--- src/rtl/instruction_fetch_unit_if.sv ---
// Fetch unit bus: instruction memory read port plus redirect input and the
// valid/ready instruction stream toward decode.
interface instruction_fetch_unit_if;
    logic [63:0] mem_address;
    logic        mem_read_en;
    logic [31:0] mem_read_data;
    logic        redirect_valid;
    logic [63:0] redirect_pc;
    logic        out_valid;
    logic        out_ready;
    logic [31:0] out_insn;
    logic [63:0] out_pc;
    logic        halted;

    // Fetch unit side
    modport master (
        output mem_address, mem_read_en, out_valid, out_insn, out_pc, halted,
        input  mem_read_data, redirect_valid, redirect_pc, out_ready
    );

    // Memory / decode / branch-resolution side
    modport slave (
        input  mem_address, mem_read_en, out_valid, out_insn, out_pc, halted,
        output mem_read_data, redirect_valid, redirect_pc, out_ready
    );
endinterface

--- src/rtl/instruction_fetch_unit.sv ---
// Instruction fetch unit: owns the PC, reads instruction memory
// combinationally, buffers {pc, insn} pairs in a small FIFO toward decode,
// flushes on redirect and stops fetching once the HALT encoding is seen.
//
// state   | meaning
// --------+----------------------------------------------
// IDLE    | just out of reset, no fetch yet
// RUN     | fetching whenever the FIFO has (or is freeing) room
// HALTED  | HALT word fetched; waits for a redirect
module instruction_fetch_unit #(
    parameter logic [63:0] RESET_PC  = 64'd0,
    parameter logic [63:0] PC_STEP   = 64'd2,
    parameter int          DEPTH     = 2,
    parameter logic [31:0] HALT_INSN = 32'h0000_0000
) (
    input  logic                     clk,
    input  logic                     rst,
    instruction_fetch_unit_if.master bus
);
    localparam int AW = $clog2(DEPTH);
    localparam logic [AW:0] FULL_COUNT = (AW + 1)'(DEPTH);

    localparam logic [1:0] IDLE   = 2'd0;
    localparam logic [1:0] RUN    = 2'd1;
    localparam logic [1:0] HALTED = 2'd2;

    logic [1:0]    state_q;
    logic [63:0]   pc_q;
    logic [AW-1:0] rd_ptr_q;
    logic [AW-1:0] wr_ptr_q;
    logic [AW:0]   count_q;
    logic [31:0]   insn_mem [DEPTH];
    logic [63:0]   pc_mem   [DEPTH];

    logic fetch;
    logic pop;
    logic is_halt;

    // A redirect blocks both fetch and pop; the flush wins that cycle.
    assign pop     = (count_q != '0) & bus.out_ready & ~bus.redirect_valid;
    assign fetch   = (state_q == RUN) & ~bus.redirect_valid & ((count_q < FULL_COUNT) | pop);
    assign is_halt = (bus.mem_read_data == HALT_INSN);

    assign bus.mem_address = pc_q;
    assign bus.mem_read_en = fetch;
    assign bus.out_valid   = (count_q != '0);
    assign bus.out_insn    = bus.out_valid ? insn_mem[rd_ptr_q] : 32'd0;
    assign bus.out_pc      = bus.out_valid ? pc_mem[rd_ptr_q]   : 64'd0;
    assign bus.halted      = (state_q == HALTED);

    // Control state: FSM, PC and FIFO pointers
    always_ff @(posedge clk or posedge rst) begin
        if (rst) begin
            state_q  <= IDLE;
            pc_q     <= RESET_PC;
            rd_ptr_q <= '0;
            wr_ptr_q <= '0;
            count_q  <= '0;
        end else if (bus.redirect_valid) begin
            state_q  <= RUN;
            pc_q     <= bus.redirect_pc & ~64'd1;
            rd_ptr_q <= '0;
            wr_ptr_q <= '0;
            count_q  <= '0;
        end else begin
            if (state_q == IDLE) begin
                state_q <= RUN;
            end else if (fetch && is_halt) begin
                state_q <= HALTED;
            end
            if (fetch && !is_halt) begin
                pc_q <= pc_q + PC_STEP;
            end
            if (fetch) begin
                wr_ptr_q <= wr_ptr_q + 1'b1;
            end
            if (pop) begin
                rd_ptr_q <= rd_ptr_q + 1'b1;
            end
            if (fetch && !pop) begin
                count_q <= count_q + 1'b1;
            end else if (pop && !fetch) begin
                count_q <= count_q - 1'b1;
            end
        end
    end

    // FIFO storage; contents are only visible through count, so no reset needed
    always_ff @(posedge clk) begin
        if (fetch) begin
            insn_mem[wr_ptr_q] <= bus.mem_read_data;
            pc_mem[wr_ptr_q]   <= pc_q;
        end
    end
endmodule
--- src/flat_wrapper.sv ---
// flat-port wrapper written by rule: the top's interface ports become plain ports
module instruction_fetch_unit_flat 
#(
    parameter logic [63:0] RESET_PC  = 64'd0,
    parameter logic [63:0] PC_STEP   = 64'd2,
    parameter int          DEPTH     = 2,
    parameter logic [31:0] HALT_INSN = 32'h0000_0000
)
  (clk, rst, bus_mem_address, bus_mem_read_en, bus_out_valid, bus_out_insn, bus_out_pc, bus_halted, bus_mem_read_data, bus_redirect_valid, bus_redirect_pc, bus_out_ready);
  instruction_fetch_unit_if bus_i ();
  input  logic clk;
  input  logic rst;
  output wire logic [$bits(bus_i.mem_address)-1:0] bus_mem_address;
  output wire logic [$bits(bus_i.mem_read_en)-1:0] bus_mem_read_en;
  output wire logic [$bits(bus_i.out_valid)-1:0] bus_out_valid;
  output wire logic [$bits(bus_i.out_insn)-1:0] bus_out_insn;
  output wire logic [$bits(bus_i.out_pc)-1:0] bus_out_pc;
  output wire logic [$bits(bus_i.halted)-1:0] bus_halted;
  input wire logic [$bits(bus_i.mem_read_data)-1:0] bus_mem_read_data;
  input wire logic [$bits(bus_i.redirect_valid)-1:0] bus_redirect_valid;
  input wire logic [$bits(bus_i.redirect_pc)-1:0] bus_redirect_pc;
  input wire logic [$bits(bus_i.out_ready)-1:0] bus_out_ready;
  assign bus_mem_address = bus_i.mem_address;
  assign bus_mem_read_en = bus_i.mem_read_en;
  assign bus_out_valid = bus_i.out_valid;
  assign bus_out_insn = bus_i.out_insn;
  assign bus_out_pc = bus_i.out_pc;
  assign bus_halted = bus_i.halted;
  assign bus_i.mem_read_data = bus_mem_read_data;
  assign bus_i.redirect_valid = bus_redirect_valid;
  assign bus_i.redirect_pc = bus_redirect_pc;
  assign bus_i.out_ready = bus_out_ready;
  instruction_fetch_unit #(.RESET_PC(RESET_PC), .PC_STEP(PC_STEP), .DEPTH(DEPTH), .HALT_INSN(HALT_INSN)) u_core (.clk(clk), .rst(rst), .bus(bus_i));
endmodule
--- config.mk ---
export PLATFORM = ihp-sg13g2
export DESIGN_NAME = instruction_fetch_unit_flat
export DESIGN_NICKNAME = d
export VERILOG_FILES = /design/src/rtl/instruction_fetch_unit_if.sv /design/src/rtl/instruction_fetch_unit.sv /design/src/flat_wrapper.sv
export SDC_FILE = /design/constraint.sdc
export NUM_CORES = 1
export LEC_CHECK = 0
export ABC_AREA = 1
export BUFFER_PORTS_ARGS = -buffer_cell sg13g2_buf_2
export CAP_MARGIN = 10
export CELL_PAD_IN_SITES_DETAIL_PLACEMENT = 1
export CELL_PAD_IN_SITES_GLOBAL_PLACEMENT = 1
export CORE_UTILIZATION = 43
export CTS_CLUSTER_DIAMETER = 200
export DETAILED_ROUTE_END_ITERATION = 6
export GPL_TIMING_DRIVEN = 0
export PLACE_DENSITY = 0.88
export SLEW_MARGIN = 20
export SYNTH_ARGS = -nofsm -noshare
export SYNTH_HDL_FRONTEND = slang
export SYNTH_SLANG_ARGS = --single-unit
--- constraint.sdc ---
create_clock -name clk -period 4 [get_ports clk]
set_input_delay 0.8 -clock clk [delete_from_list [all_inputs] [get_ports clk]]
set_output_delay 0.8 -clock clk [all_outputs]
set_load 0.03 [all_outputs]
==> results.md, run 1 <==
Status:
- The run finished with clean final reports.

Route:
- The detailed-routing wirelength on Metal2 is roughly 39000 um.
- In the detailed route, the total length drawn on Metal4 is about 2700 um.
- Summed over all layers, the routed wires come to 72700 um.
- The initial detailed-routing violation count is around 750.
- The via density per instance is 5.90.
- The final antenna-violating net count is 0.
- Before antenna repair, the detailed router went through 5 iterations.
- For this run, design rule violations remaining after detail routing come to 0.
- Detailed routing inserted a total of around 13k vias.
- The Metal3 layer wire length in the routed design is 31300 um.
- Dividing the detail-routed wire length by the instance count gives 33.0 um.

Yosys:
- The most used standard cell by instance count after synthesis is sg13g2_o21ai_1.
- The commonest cells after synthesis are 341 x sg13g2_o21ai_1, 333 x sg13g2_nand2_1, 259 x sg13g2_dfrbpq_1, 228 x sg13g2_inv_1, 133 x sg13g2_a21oi_1.
- After synthesis, flip-flops and latches occupy 54.5% of the total area.
- The netlist uses 28 different library cells.
- For this run, the number of Yosys warnings is 1.
- Synthesis produced 1594 cells.
- The combined area of all synthesized cells is 0.0233 mm^2.
- The mean post-synth cell area is roughly 15 um^2.
- sg13g2_dfrbpq_1 takes more of the synthesized area than any other cell.
- The synthesized design contains 259 register bits.
- By area the synthesized netlist is led by sg13g2_dfrbpq_1 55%, sg13g2_o21ai_1 13%, sg13g2_nand2_1 10%.
- The synthesized design devotes to its leading area cell type 54.5% of total area.
- The top flip-flop cell by instance count after synthesis is sg13g2_dfrbpq_1.

Floorplanning:
- The initial utilization of the core area, before any placement, comes to 43.5%.
- After floorplanning, the core was divided into 61 placement rows.
- In this run the vertical extent of the chip is 268 um.
- The width of the die is 268 um.
- 263 I/O pins were placed.
- Across the placement rows, the number of tap cells is 0.
- The core area is 0.0536 mm^2.
- The area of the die is 0.0716 mm^2.

Critical path:
- In this run the worst path has a maximum fanout of 8.
- The worst setup path is captured at a register.
- The stage delay of the slowest cell on the critical path is between 0.2 and 0.3 ns.
- The signal on the critical path passes through nand2_2 -> nor3_2 -> nand4_1 -> buf_4 -> nor3_2 -> nand4_1 -> nor3_2 -> nand4_1 -> nor3_2 -> nand4_1 -> buf_4 -> nor3_2 -> nand4_1 -> buf_4 -> nor3_2 -> nand2_2 -> inv_4 -> nand2_2 -> nand2_1 -> nand3_1 -> nand2b_1 -> nand2_2.
- The largest individual stage delay along the critical path comes from the cell sg13g2_nand4_1.
- STA classifies the critical path startpoint as a register.
- The arrival time of the worst setup path is 3.85 ns.
- The setup path with the least slack is of type reg -> reg.
- The startpoint of the most critical setup path is u_core.bus.mem_address[2]$_DFFE_PP0P_.
- The cell with the most instances on the worst path is sg13g2_nor3_2.
- STA puts the critical path data required time at 4.19 ns.
- In this run the critical register-to-register path is launched from u_core.bus.mem_address[2]$_DFFE_PP0P_.

Finish:
- The layout-stage area growth over the synthesis result is 28.4%.
- The fraction of layout cells with a size suffix above 1 is between 10 and 15%.
- The count of nets after finishing is 2297.
- Cells fill 55.8% of the core in the end.
- The repair_antennas step left the layout with diodes totalling 0.

STA:
- Setup violations remaining at the end of the flow were counted as 0.
- The maximum clock frequency is 273 MHz.
- Setup total negative slack on the finished layout was measured at 0 ns.
- The worst slew slack as a fraction of its limit is 83.6%.
- The slew at the pin with the worst max-slew slack is about 0.41 ns.
- The final critical delay including setup and external delays is 3.66 ns.
- The total count of hold-check failures in the final report is 0.
- The maximum clock skew at final layout is roughly 0.013 ns.
- The count of pins over their slew limit came to 0.
- The fraction of the cycle the final worst path needs is 91.4%.
- The max-fanout violation count is 0.
- Setup repair after global routing left no endpoint under its margin.

Clocking:
- The CTS tree is done.
- The clock passes through at most 3 buffers.
- The clock net sink count is 259.
- The register clock-pin slew on the reported worst setup and hold paths is 0.03 ns.
- The H-tree depth is 3.
- The number of hold buffers added after cts is 0.
- The clock tree root driver cell is sg13g2_buf_8.
- The clock latency at the later pin of the worst-skew pair is 0.31 ns.
- The clock buffer count from CTS is 42.

GRT:
- Across every metal layer, demand over resource in global routing totals around an eighth.
- Entering global routing, the biggest net connects 9 pins.
- The number of global-route vias before repair is 13.3k.
- The number of antenna violations at the first check in global routing was 0.
- The global-route wire length before repair is approximately 110000 um.
- The global route total overflow is 0.

Power and ir drop:
- The cell leakage power is 1410 nW.
- Power spread over the standard cell area amounts to roughly 380 mW/mm^2.
- Across the VDD grid, the largest voltage drop is between 10 and 15 mV.

Min path:
- The class of the most critical hold timing path is reg -> reg.
- In this run the most critical hold path is launched from u_core.insn_mem[1][5]$_DFFE_PP_.

Place:
- Input and output buffers added on the ports amount to 259.
- The detailed placement HPWL is 57500 um.
- At the end of routability-driven placement, the weighted congestion stood at 0.585.

Flow run:
- The count of max-cap constraint violations is 0.
==> cell type report <==
type	count	area [um^2]
buffer	104	764
clock buffer	50	2070
tie	192	1390
inverter	231	1270
multi-input combinational	998	8540
sequential	259	12700
fill	3835	23700
timing repair buffer	369	3160
==> layout by cell type (no fill, tap or decap), drive strengths merged, types with 4 or more instances in the layout <==
| cell type | Yosys | routed |
|---|---|---|
| buf | 104 | 523 |
| o21ai | 341 | 341 |
| nand2 | 337 | 337 |
| dfrbpq | 259 | 259 |
| inv | 231 | 231 |
| tiehi | 1 | 190 |
| a21oi | 133 | 133 |
| nand3 | 57 | 57 |
| nor2 | 46 | 46 |
| nor3 | 20 | 20 |
| nand4 | 15 | 15 |
| nand2b | 11 | 11 |
| a22oi | 11 | 11 |
| nor4 | 9 | 9 |
| a221oi | 5 | 5 |
| a21o | 4 | 4 |
==> state kept, by name, indices dropped and copies added (netlist names) <==
signal	count
u_core.state_q	2
u_core.count_q	2
u_core.bus.mem_address	63
u_core.insn_mem	64
u_core.wr_ptr_q	1
u_core.rd_ptr_q	1
u_core.pc_mem	126
==> cell families after synthesis <==
logic type	share of synthesized area, %
other	0.0624
XOR/XNOR	0.125
AO/OA/AOI/OAI	19.5
buffers and inverters	8.72
flip-flops	54.5
AND/OR/NAND/NOR	17.1
==> path summary, 6_finish.rpt <==
check	to	slack (ns)	cells after the start
worst min register to register	u_core.insn_mem[1][5]$_DFFE_PP_	0.29	2
worst min-delay path	u_core.insn_mem[1][5]$_DFFE_PP_	0.29	2
worst max-delay path	u_core.bus.mem_address[61]$_DFFE_PP0P_	0.34	22
worst max register to register	u_core.bus.mem_address[61]$_DFFE_PP0P_	0.34	22
max in group asynchronous	u_core.bus.mem_address[33]$_DFFE_PP0P_	2.36	5
min in group asynchronous	u_core.bus.mem_address[44]$_DFFE_PP0P_	0.97	3
==> power by group <==
| group | switching (mW) | total [mW] | internal (mW) |
|---|---|---|---|
| combinational | 2.55 | 3.60 | 1.05 |
| clock | 0.836 | 2.48 | 1.65 |
| sequential | 0.419 | 5.34 | 4.93 |
| total | 3.80 | 11.4 | 7.63 |
==> per-layer routing <==
metal   up-vias  track usage, %  part of all wire (%)
Metal4        2           0.522                   3.7
Metal3      326            19.7                    43
Metal2     6222            33.2                    53
Metal1     6443               -                     -
Metal5        -               0                 0.067
==> stage by stage <==
| step | total power, mW | hold slack, ns | cell area (um^2) | setup WS, ns | std cells |
|---|---|---|---|---|---|
| final | 11.4 | 0.289 | 29900 | 0.343 | 2203 |
| after global routing | 11.9 | 0.299 | 29900 | 0.0527 | 2203 |
| after floorplan | 7.33 | 0.268 | 24700 | 1.14 | 1784 |
| after detailed placement | 8.91 | 0.282 | 27800 | 0.0389 | 2149 |
| after CTS | 11.4 | 0.290 | 29800 | 0.0241 | 2199 |
| after global placement | 8.56 | 0.277 | 27000 | 0.142 | 2043 |
==> what timing repair did <==
item / CTS / global route
resized for setup: 0 / 0
hold endpoints to repair: 0 / 0
endpoints found under the setup margin: 0 / 17
setup buffers: 0 / 4
==> critical path, delay by kind of cell, from the launching register on <==
family,cells,cell delay (ns)
and+or+nand+nor,18,2.82
DFF,1,0.26
buffers and inverters,4,0.47
Power figures use the tool's default switching activity.
==> inputs of run 2 (changes only) <==
--- a/config.mk
+++ b/config.mk
@@ -11,10 +11,12 @@
 export CELL_PAD_IN_SITES_DETAIL_PLACEMENT = 1
 export CELL_PAD_IN_SITES_GLOBAL_PLACEMENT = 1
 export CORE_UTILIZATION = 43
+export CTS_BUF_LIST = sg13g2_buf_8 sg13g2_buf_16
 export CTS_CLUSTER_DIAMETER = 200
 export DETAILED_ROUTE_END_ITERATION = 6
 export GPL_TIMING_DRIVEN = 0
 export PLACE_DENSITY = 0.88
+export SETUP_SLACK_MARGIN = 0.15
 export SLEW_MARGIN = 20
 export SYNTH_ARGS = -nofsm -noshare
 export SYNTH_HDL_FRONTEND = slang
==> results.md, run 2 (synthesis gave the netlist of run 1 again) <==
Status:
- The flow ran to the end, and the final reports show no timing, DRC or antenna violations.

Clocking:
- The clock buffer count from CTS is 42 (unchanged).
- The clock net sink count is 259 (unchanged).
- The H-tree depth is 3 (unchanged).
- The register clock-pin slew on the reported worst setup and hold paths is 0.03 ns (about the same).
- The CTS tree is done.
- The maximum count of clock buffers along a single path is 3 (unchanged).
- The clock tree root driver cell is sg13g2_buf_8.
- The number of hold buffers added after cts is 0 (unchanged).
- The clock latency at the later pin of the worst-skew pair is 0.31 ns (about the same).

Min path:
- The tightest min-delay check is of the reg -> reg type.
- The startpoint of the worst hold path is u_core.insn_mem[1][5]$_DFFE_PP_.
- The hold-critical path endpoint is u_core.insn_mem[1][5]$_DFFE_PP_.
- The worst hold path stage count came to 2 (unchanged).

GRT:
- The number of global-route vias before repair is 13.3k (+0.067%).
- The overall routing resource usage is 13.0% (about the same).
- The global-route wire length before repair is 106000 um (about the same).
- The largest net degree at the start of global routing is 9 (unchanged).
- The global route total overflow is 0 (unchanged).
- The number of antenna violations at the first check in global routing came to 0 (unchanged).

Finish:
- The post-route core utilization is 55.8% (about the same).
- The fraction of layout cells with a size suffix above 1 is 14.9% (+0.032 points).
- The antenna diode instance count is 0 (unchanged).
- The count of nets after finishing is 2299 (+0.087%).
- The register bank with the most flops is u_core.pc_mem.
- The layout-stage area growth over the synthesis result is 28.5% (about the same).
- The flip-flop count of the largest register, all copies and words added came to 126 (unchanged).
- In the layout the commonest cells are 341 x sg13g2_o21ai_1, 333 x sg13g2_nand2_1, 262 x sg13g2_buf_2, 259 x sg13g2_dfrbpq_1, 228 x sg13g2_inv_1.
- The commonest non-fill, non-tap cell in the layout is sg13g2_o21ai_1.

Critical path:
- The end of the worst register-to-register path is u_core.bus.mem_address[61]$_DFFE_PP0P_.
- The arrival time of the worst setup path is 3.74 ns (-0.11 ns).
- The worst setup path is launched from a register.
- Walking the worst path, the cells encountered are nand2_2 -> nor3_2 -> nand4_1 -> buf_4 -> nor3_2 -> nand4_1 -> nor3_2 -> nand4_1 -> buf_2 -> nor3_2 -> nand4_1 -> buf_4 -> nor3_2 -> nand4_1 -> buf_4 -> nor3_2 -> nand2_2 -> inv_4 -> nand2_2 -> nand2_1 -> nand3_1 -> nand2b_1 -> nand2_2.
- The critical path class is reg -> reg.
- The sum of buffers and inverters on the critical path is 5 (+1).
- The cell count of the worst reg-to-reg path is 23 (+4.5%).
- The largest fanout on the critical path came to 8 (unchanged).
- STA classifies the critical path endpoint as a register.
- The worst register-to-register path begins at u_core.bus.mem_address[2]$_DFFE_PP0P_.
- The required time reported for the critical path endpoint is 4.20 ns (about the same).
- The stage delay of the slowest cell on the critical path was 0.25 ns (-0.03 ns).
- In this design, the critical path's most frequently occurring cell is sg13g2_nor3_2.
- The cell with the largest stage delay on the worst path is sg13g2_dfrbpq_1.
- The reg2reg setup slack is 0.45 ns (+0.11 ns).
- Among cell families on the critical path, the largest total delay comes from simple AND/OR/NAND/NOR gates.

Flow run:
- The count of max-cap constraint violations is 0 (unchanged).

STA:
- The maximum clock frequency was 282 MHz (+3.0%).
- The maximum clock skew at final layout is 0.0128 ns (+0.000252 ns).
- The worst slew slack as a fraction of its limit is 83.4% (-0.14 points).
- The slew at the pin with the worst max-slew slack is 0.415 ns (+0.00355 ns).
- The max-fanout violation count is 0 (unchanged).
- The final critical delay including setup and external delays is 3.55 ns (-0.108 ns).
- The summed negative setup slack over all endpoints was 0 ns (unchanged).
- Setup repair after global routing left no endpoint under its margin.
- The count of pins over their slew limit was 0 (unchanged).
- The total count of hold-check failures in the final report is 0 (unchanged).
- The fraction of the cycle the final worst path needs is 88.7% (-2.7 points).
- The final count of negative-setup-slack endpoints is 0 (unchanged).

Place:
- The final RePlAce weighted congestion is 0.585 (unchanged).
- The number of input and output port buffers inserted is 259 (unchanged).
- The detailed placement HPWL came to 57500 um (unchanged).

Route:
- The final routed wire length divided by cell count is 33.0 um (about the same).
- The number of iterations in the first detailed-routing pass came to 5 (unchanged).
- The DRC violation count after routing was 0 (unchanged).
- The initial detailed-routing violation count came to 805 (+6.8%).
- The final antenna-violating net count is 0 (unchanged).
- The via total after detailed routing is 13.0k (+0.14%).
- The total wirelength of the detailed-routed design is 72700 um (about the same).
- The via density per instance was 5.90 (about the same).

Floorplanning:
- The area of the die is 0.0716 mm^2 (unchanged).
- The overall die height is 268 um (unchanged).
- The top-level I/O count came to 263 (unchanged).
- The tap cell instance count is 0 (unchanged).
- The width of the die was 268 um (unchanged).
- The core area is 0.0536 mm^2 (unchanged).
- The number of core rows came to 61 (unchanged).
- The effective utilization at floorplan is 43.5% (unchanged).

Power and ir drop:
- The power density normalized to cell area is 382 mW/mm^2 (about the same).
- The peak supply drop came to 11.3 mV (about the same).
- The cell leakage power came to 1400 nW (about the same).
[run 2: layout make-up]
cell class	instances	area, um^2
inverters	231	1270
multi-input cells	998	8540
tie cells	192	1390
plain buffers	104	764
clock buffers	50	2070
flip-flops and latches	259	12700
repair buffers	371	3180
fillers	3835	23700
[run 2: repair_timing]
| item | CTS | global route |
|---|---|---|
| gates resized for setup | 0 | 0 |
| setup endpoints to repair | 8 | 19 |
| pin swaps | 1 | 3 |
| setup buffers | 1 | 5 |
[run 2: power by group]
group / switching, mW / internal, mW
Sequential: 0.419 / 4.93
Combinational: 2.55 / 1.05
Clock: 0.841 / 1.65
Total: 3.81 / 7.63
[run 2: how the worst max path moves through the flow]
stage / startpoint / end / cells past startpoint
global placement: u_core.bus.mem_address[2]$_DFFE_PP0P_ / u_core.bus.mem_address[61]$_DFFE_PP0P_ / 20
global route: u_core.bus.mem_address[2]$_DFFE_PP0P_ / u_core.bus.mem_address[61]$_DFFE_PP0P_ / 23
finish: u_core.bus.mem_address[2]$_DFFE_PP0P_ / u_core.bus.mem_address[61]$_DFFE_PP0P_ / 23
CTS: u_core.bus.mem_address[2]$_DFFE_PP0P_ / u_core.bus.mem_address[54]$_DFFE_PP0P_ / 19
detailed placement: u_core.bus.mem_address[2]$_DFFE_PP0P_ / u_core.bus.mem_address[61]$_DFFE_PP0P_ / 20
floorplan: u_core.bus.mem_address[2]$_DFFE_PP0P_ / u_core.bus.mem_address[61]$_DFFE_PP0P_ / 20
[run 2: worst min-delay path: cells and delay by family (launching register included)]
kind,cells,cell delay [ns]
DFF,1,0.17
and+or+nand+nor,1,0.04
AOI/OAI and AO/OA,1,0.04
[run 2: routing by layer]
layer / track usage (%) / wire length [um] / up-vias
Metal1: - / - / 6445
Metal2: 33.2 / 38800 / 6234
Metal3: 19.7 / 31200 / 330
Metal4: 0.522 / 2680 / 2
Metal5: 0 / 7 / -
[run 2: stage by stage]
| stage | hold WS, ns | worst slack, ns | area [um^2] | power (mW) | cells |
|---|---|---|---|---|---|
| floorplan | 0.268 | 1.14 | 24700 | 7.33 | 1784 |
| global placement | 0.277 | 0.142 | 27000 | 8.56 | 2043 |
| detailed placement | 0.282 | 0.0389 | 27800 | 8.91 | 2149 |
| CTS | 0.290 | 0.227 | 29900 | 11.4 | 2200 |
| global route | 0.299 | 0.194 | 29900 | 11.9 | 2205 |
| finish | 0.289 | 0.451 | 29900 | 11.4 | 2205 |
==> inputs of run 3 (changes only) <==
--- a/config.mk
+++ b/config.mk
@@ -16,6 +16,7 @@
 export DETAILED_ROUTE_END_ITERATION = 6
 export GPL_TIMING_DRIVEN = 0
 export PLACE_DENSITY = 0.88
+export RECOVER_POWER = 25
 export SETUP_SLACK_MARGIN = 0.15
 export SLEW_MARGIN = 20
 export SYNTH_ARGS = -nofsm -noshare
==> results.md, run 3 (synthesis gave the netlist of run 1 again) <==
STA:
- The maximum clock frequency was 282 MHz (about the same).
- The worst slew slack as a fraction of its limit is 83.2% (-0.28 points).
- The maximum clock skew at final layout came to 0.0130 ns (+0.000233 ns).
- The final critical delay including setup and external delays came to 3.55 ns (-0.000954 ns).
- Setup repair after global routing left no endpoint under its margin.
- The max-fanout violation count was 0 (unchanged).
- The final count of negative-setup-slack endpoints is 0 (unchanged).
- The summed negative setup slack over all endpoints came to 0 ns (unchanged).
- The slew at the pin with the worst max-slew slack is 0.422 ns (+0.00708 ns).
- The fraction of the cycle the final worst path needs is 88.7% (about the same).
- The total count of hold-check failures in the final report is 0 (unchanged).
- The count of pins over their slew limit is 0 (unchanged).
- The tightest hold margin came to 0.289 ns (-0.00000100 ns).

Clocking:
- The post-CTS resize count was 0 (unchanged).
- The maximum count of clock buffers along a single path is 3 (unchanged).
- The number of hold buffers added after cts was 0 (unchanged).
- The clock net sink count was 259 (unchanged).
- The clock latency at the later pin of the worst-skew pair is 0.31 ns (about the same).
- The H-tree depth was 3 (unchanged).
- The CTS tree is done.
- The clock buffer count from CTS is 42 (unchanged).
- The clock tree root driver cell is sg13g2_buf_8.
- The register clock-pin slew on the reported worst setup and hold paths was 0.03 ns (about the same).

Status:
- The run finished with clean final reports.

Place:
- The number of input and output port buffers inserted is 259 (unchanged).
- The cell count after placement is 2149 (unchanged).
- The detailed placement HPWL came to 57500 um (unchanged).
- The final RePlAce weighted congestion is 0.585 (unchanged).

Critical path:
- The largest fanout on the critical path came to 8 (unchanged).
- The required time reported for the critical path endpoint is 4.19 ns (about the same).
- The arrival time of the worst setup path came to 3.74 ns (about the same).
- The reg2reg setup slack was 0.45 ns (about the same).
- The kind of cell adding the most delay to the critical path is simple AND/OR/NAND/NOR gates.
- The cell count of the worst reg-to-reg path came to 23 (unchanged).
- Counting stages on the worst path, the most repeated cell is sg13g2_nor3_2.
- The sum of buffers and inverters on the critical path came to 5 (unchanged).
- The cell with the largest stage delay on the worst path is sg13g2_dfrbpq_1.
- The kind of start point of the critical path is a register.
- Walking the worst path, the cells encountered are nand2_2 -> nor3_2 -> nand4_1 -> buf_4 -> nor3_2 -> nand4_1 -> nor3_2 -> nand4_1 -> buf_2 -> nor3_2 -> nand4_1 -> buf_4 -> nor3_2 -> nand4_1 -> buf_4 -> nor3_2 -> nand2_2 -> inv_4 -> nand2_2 -> nand2_1 -> nand3_1 -> nand2b_1 -> nand2_2.
- The stage delay of the slowest cell on the critical path came to 0.25 ns (about the same).
- The setup path with the least slack is of type reg -> reg.
- The logic depth of the worst setup path including buffers came to 23 (unchanged).
- The kind of end point of the critical path is a register.

GRT:
- The overall routing resource usage is 13.0% (unchanged).
- The largest net degree at the start of global routing was 9 (unchanged).
- The number of global-route vias before repair was 13.3k (unchanged).
- The global-route wire length before repair was 106000 um (unchanged).
- The number of antenna violations at the first check in global routing came to 0 (unchanged).
- The global route total overflow is 0 (unchanged).

Finish:
- The post-route core utilization is 55.6% (-0.21 points).
- The count of nets after finishing is 2299 (unchanged).
- Counting flops per register, the top entry is u_core.pc_mem.
- The flip-flop count of the largest register, all copies and words added is 126 (unchanged).
- The layout-stage area growth over the synthesis result is 28.0%.
- The number of fill cells came to 3866 (+0.81%).
- The commonest non-fill, non-tap cell in the layout is sg13g2_o21ai_1.
- The total area of sequential cells is 0.0127 mm^2 (unchanged).
- The area of the multi-input gates is 0.00854 mm^2 (unchanged).
- The non-filler instance count after layout is 2205 (unchanged).
- The antenna diode instance count was 0 (unchanged).
- The fraction of layout cells with a size suffix above 1 came to 12.0% (-2.9 points).
- In the layout the commonest cells are 341 x sg13g2_o21ai_1, 333 x sg13g2_nand2_1, 273 x sg13g2_buf_1, 259 x sg13g2_dfrbpq_1, 228 x sg13g2_inv_1.

Route:
- The total wirelength of the detailed-routed design is 72700 um (about the same).
- The DRC violation count after routing came to 0 (unchanged).
- The Metal4 routed wirelength is 2680 um (+0.19%).
- The initial detailed-routing violation count was 803 (-0.25%).
- The via density per instance was 5.90 (about the same).
- The detailed-routing wirelength on Metal2 is 38600 um (-0.45%).
- The final antenna-violating net count is 0 (unchanged).
- The number of iterations in the first detailed-routing pass was 5 (unchanged).
- The via total after detailed routing came to 13.0k (-0.061%).
- The Metal3 layer wire length in the routed design is 31400 um (+0.54%).
- The final routed wire length divided by cell count was 33.0 um (about the same).

Floorplanning:
- The tap cell instance count is 0 (unchanged).
- The core area is 0.0536 mm^2 (unchanged).
- The top-level I/O count is 263 (unchanged).
- The effective utilization at floorplan is 43.5% (unchanged).
- The width of the die is 268 um (unchanged).
- The area of the die is 0.0716 mm^2 (unchanged).
- The overall die height is 268 um (unchanged).
- The number of core rows is 61 (unchanged).

Min path:
- The class of the most critical hold timing path is reg -> reg.
- The worst hold path stage count is 2 (unchanged).

Power and ir drop:
- The power density normalized to cell area is 383 mW/mm^2 (about the same).
- The cell leakage power is 1410 nW (about the same).
- The peak supply drop is 11.3 mV (about the same).

Flow run:
- The count of max-cap constraint violations came to 0 (unchanged).
[run 3: changes by cell type in the layout (fill, tap and decap cells not counted)]
cell	before	now
sg13g2_buf_1	210	273
sg13g2_buf_2	262	199
[run 3: repair_timing]
item	4_1_cts	5_1_grt
setup endpoints to repair	8	19
pin swaps	1	3
setup buffers	1	5
gates cloned	0	0
[run 3: tightest hold or removal path: cells and delay by family, from the launching register on]
kind            cells  cell delay, ns
compound gates      1            0.04
flops               1            0.17
simple gates        1            0.04
[run 3: power breakdown]
part / internal [mW] / switching (mW)
Combinational: 1.02 / 2.55
Clock: 1.65 / 0.840
Sequential: 4.93 / 0.419
[run 3: worst paths after layout]
path,startpoint,endpoint
hold reg to reg,u_core.insn_mem[1][5]$_DFFE_PP_,u_core.insn_mem[1][5]$_DFFE_PP_
min in group asynchronous,rst,u_core.bus.mem_address[44]$_DFFE_PP0P_
setup reg to reg,u_core.bus.mem_address[2]$_DFFE_PP0P_,u_core.bus.mem_address[61]$_DFFE_PP0P_
hold / removal,u_core.insn_mem[1][5]$_DFFE_PP_,u_core.insn_mem[1][5]$_DFFE_PP_
max in group asynchronous,rst,u_core.bus.mem_address[33]$_DFFE_PP0P_
setup / recovery,u_core.bus.mem_address[2]$_DFFE_PP0P_,u_core.bus.mem_address[61]$_DFFE_PP0P_
[run 3: layer usage]
layer   share of wire [%]  GRT usage [%]  vias up
Metal5                  0              0        -
Metal3                 43           19.7      334
Metal1                  -              -     6450
Metal2                 53           33.2     6219
Metal4                3.7          0.522        0
[run 3: final cells by class]
| class | count | area share, % |
|---|---|---|
| Clock buffer | 50 | 6.95 |
| Buffer | 104 | 2.56 |
| Timing Repair Buffer | 371 | 10.3 |
| Inverter | 231 | 4.25 |
| Sequential cell | 259 | 42.6 |
| Tie cell | 192 | 4.68 |
| Multi-Input combinational cell | 998 | 28.7 |
[run 3: per-stage QoR]
stage	cell area [um^2]	worst slack, ns	total power [mW]
floorplan	24700	1.14	7.33
global placement	27000	0.142	8.56
detailed placement	27800	0.0389	8.91
CTS	29900	0.227	11.4
global route	29800	0.197	11.9
finish	29800	0.452	11.4
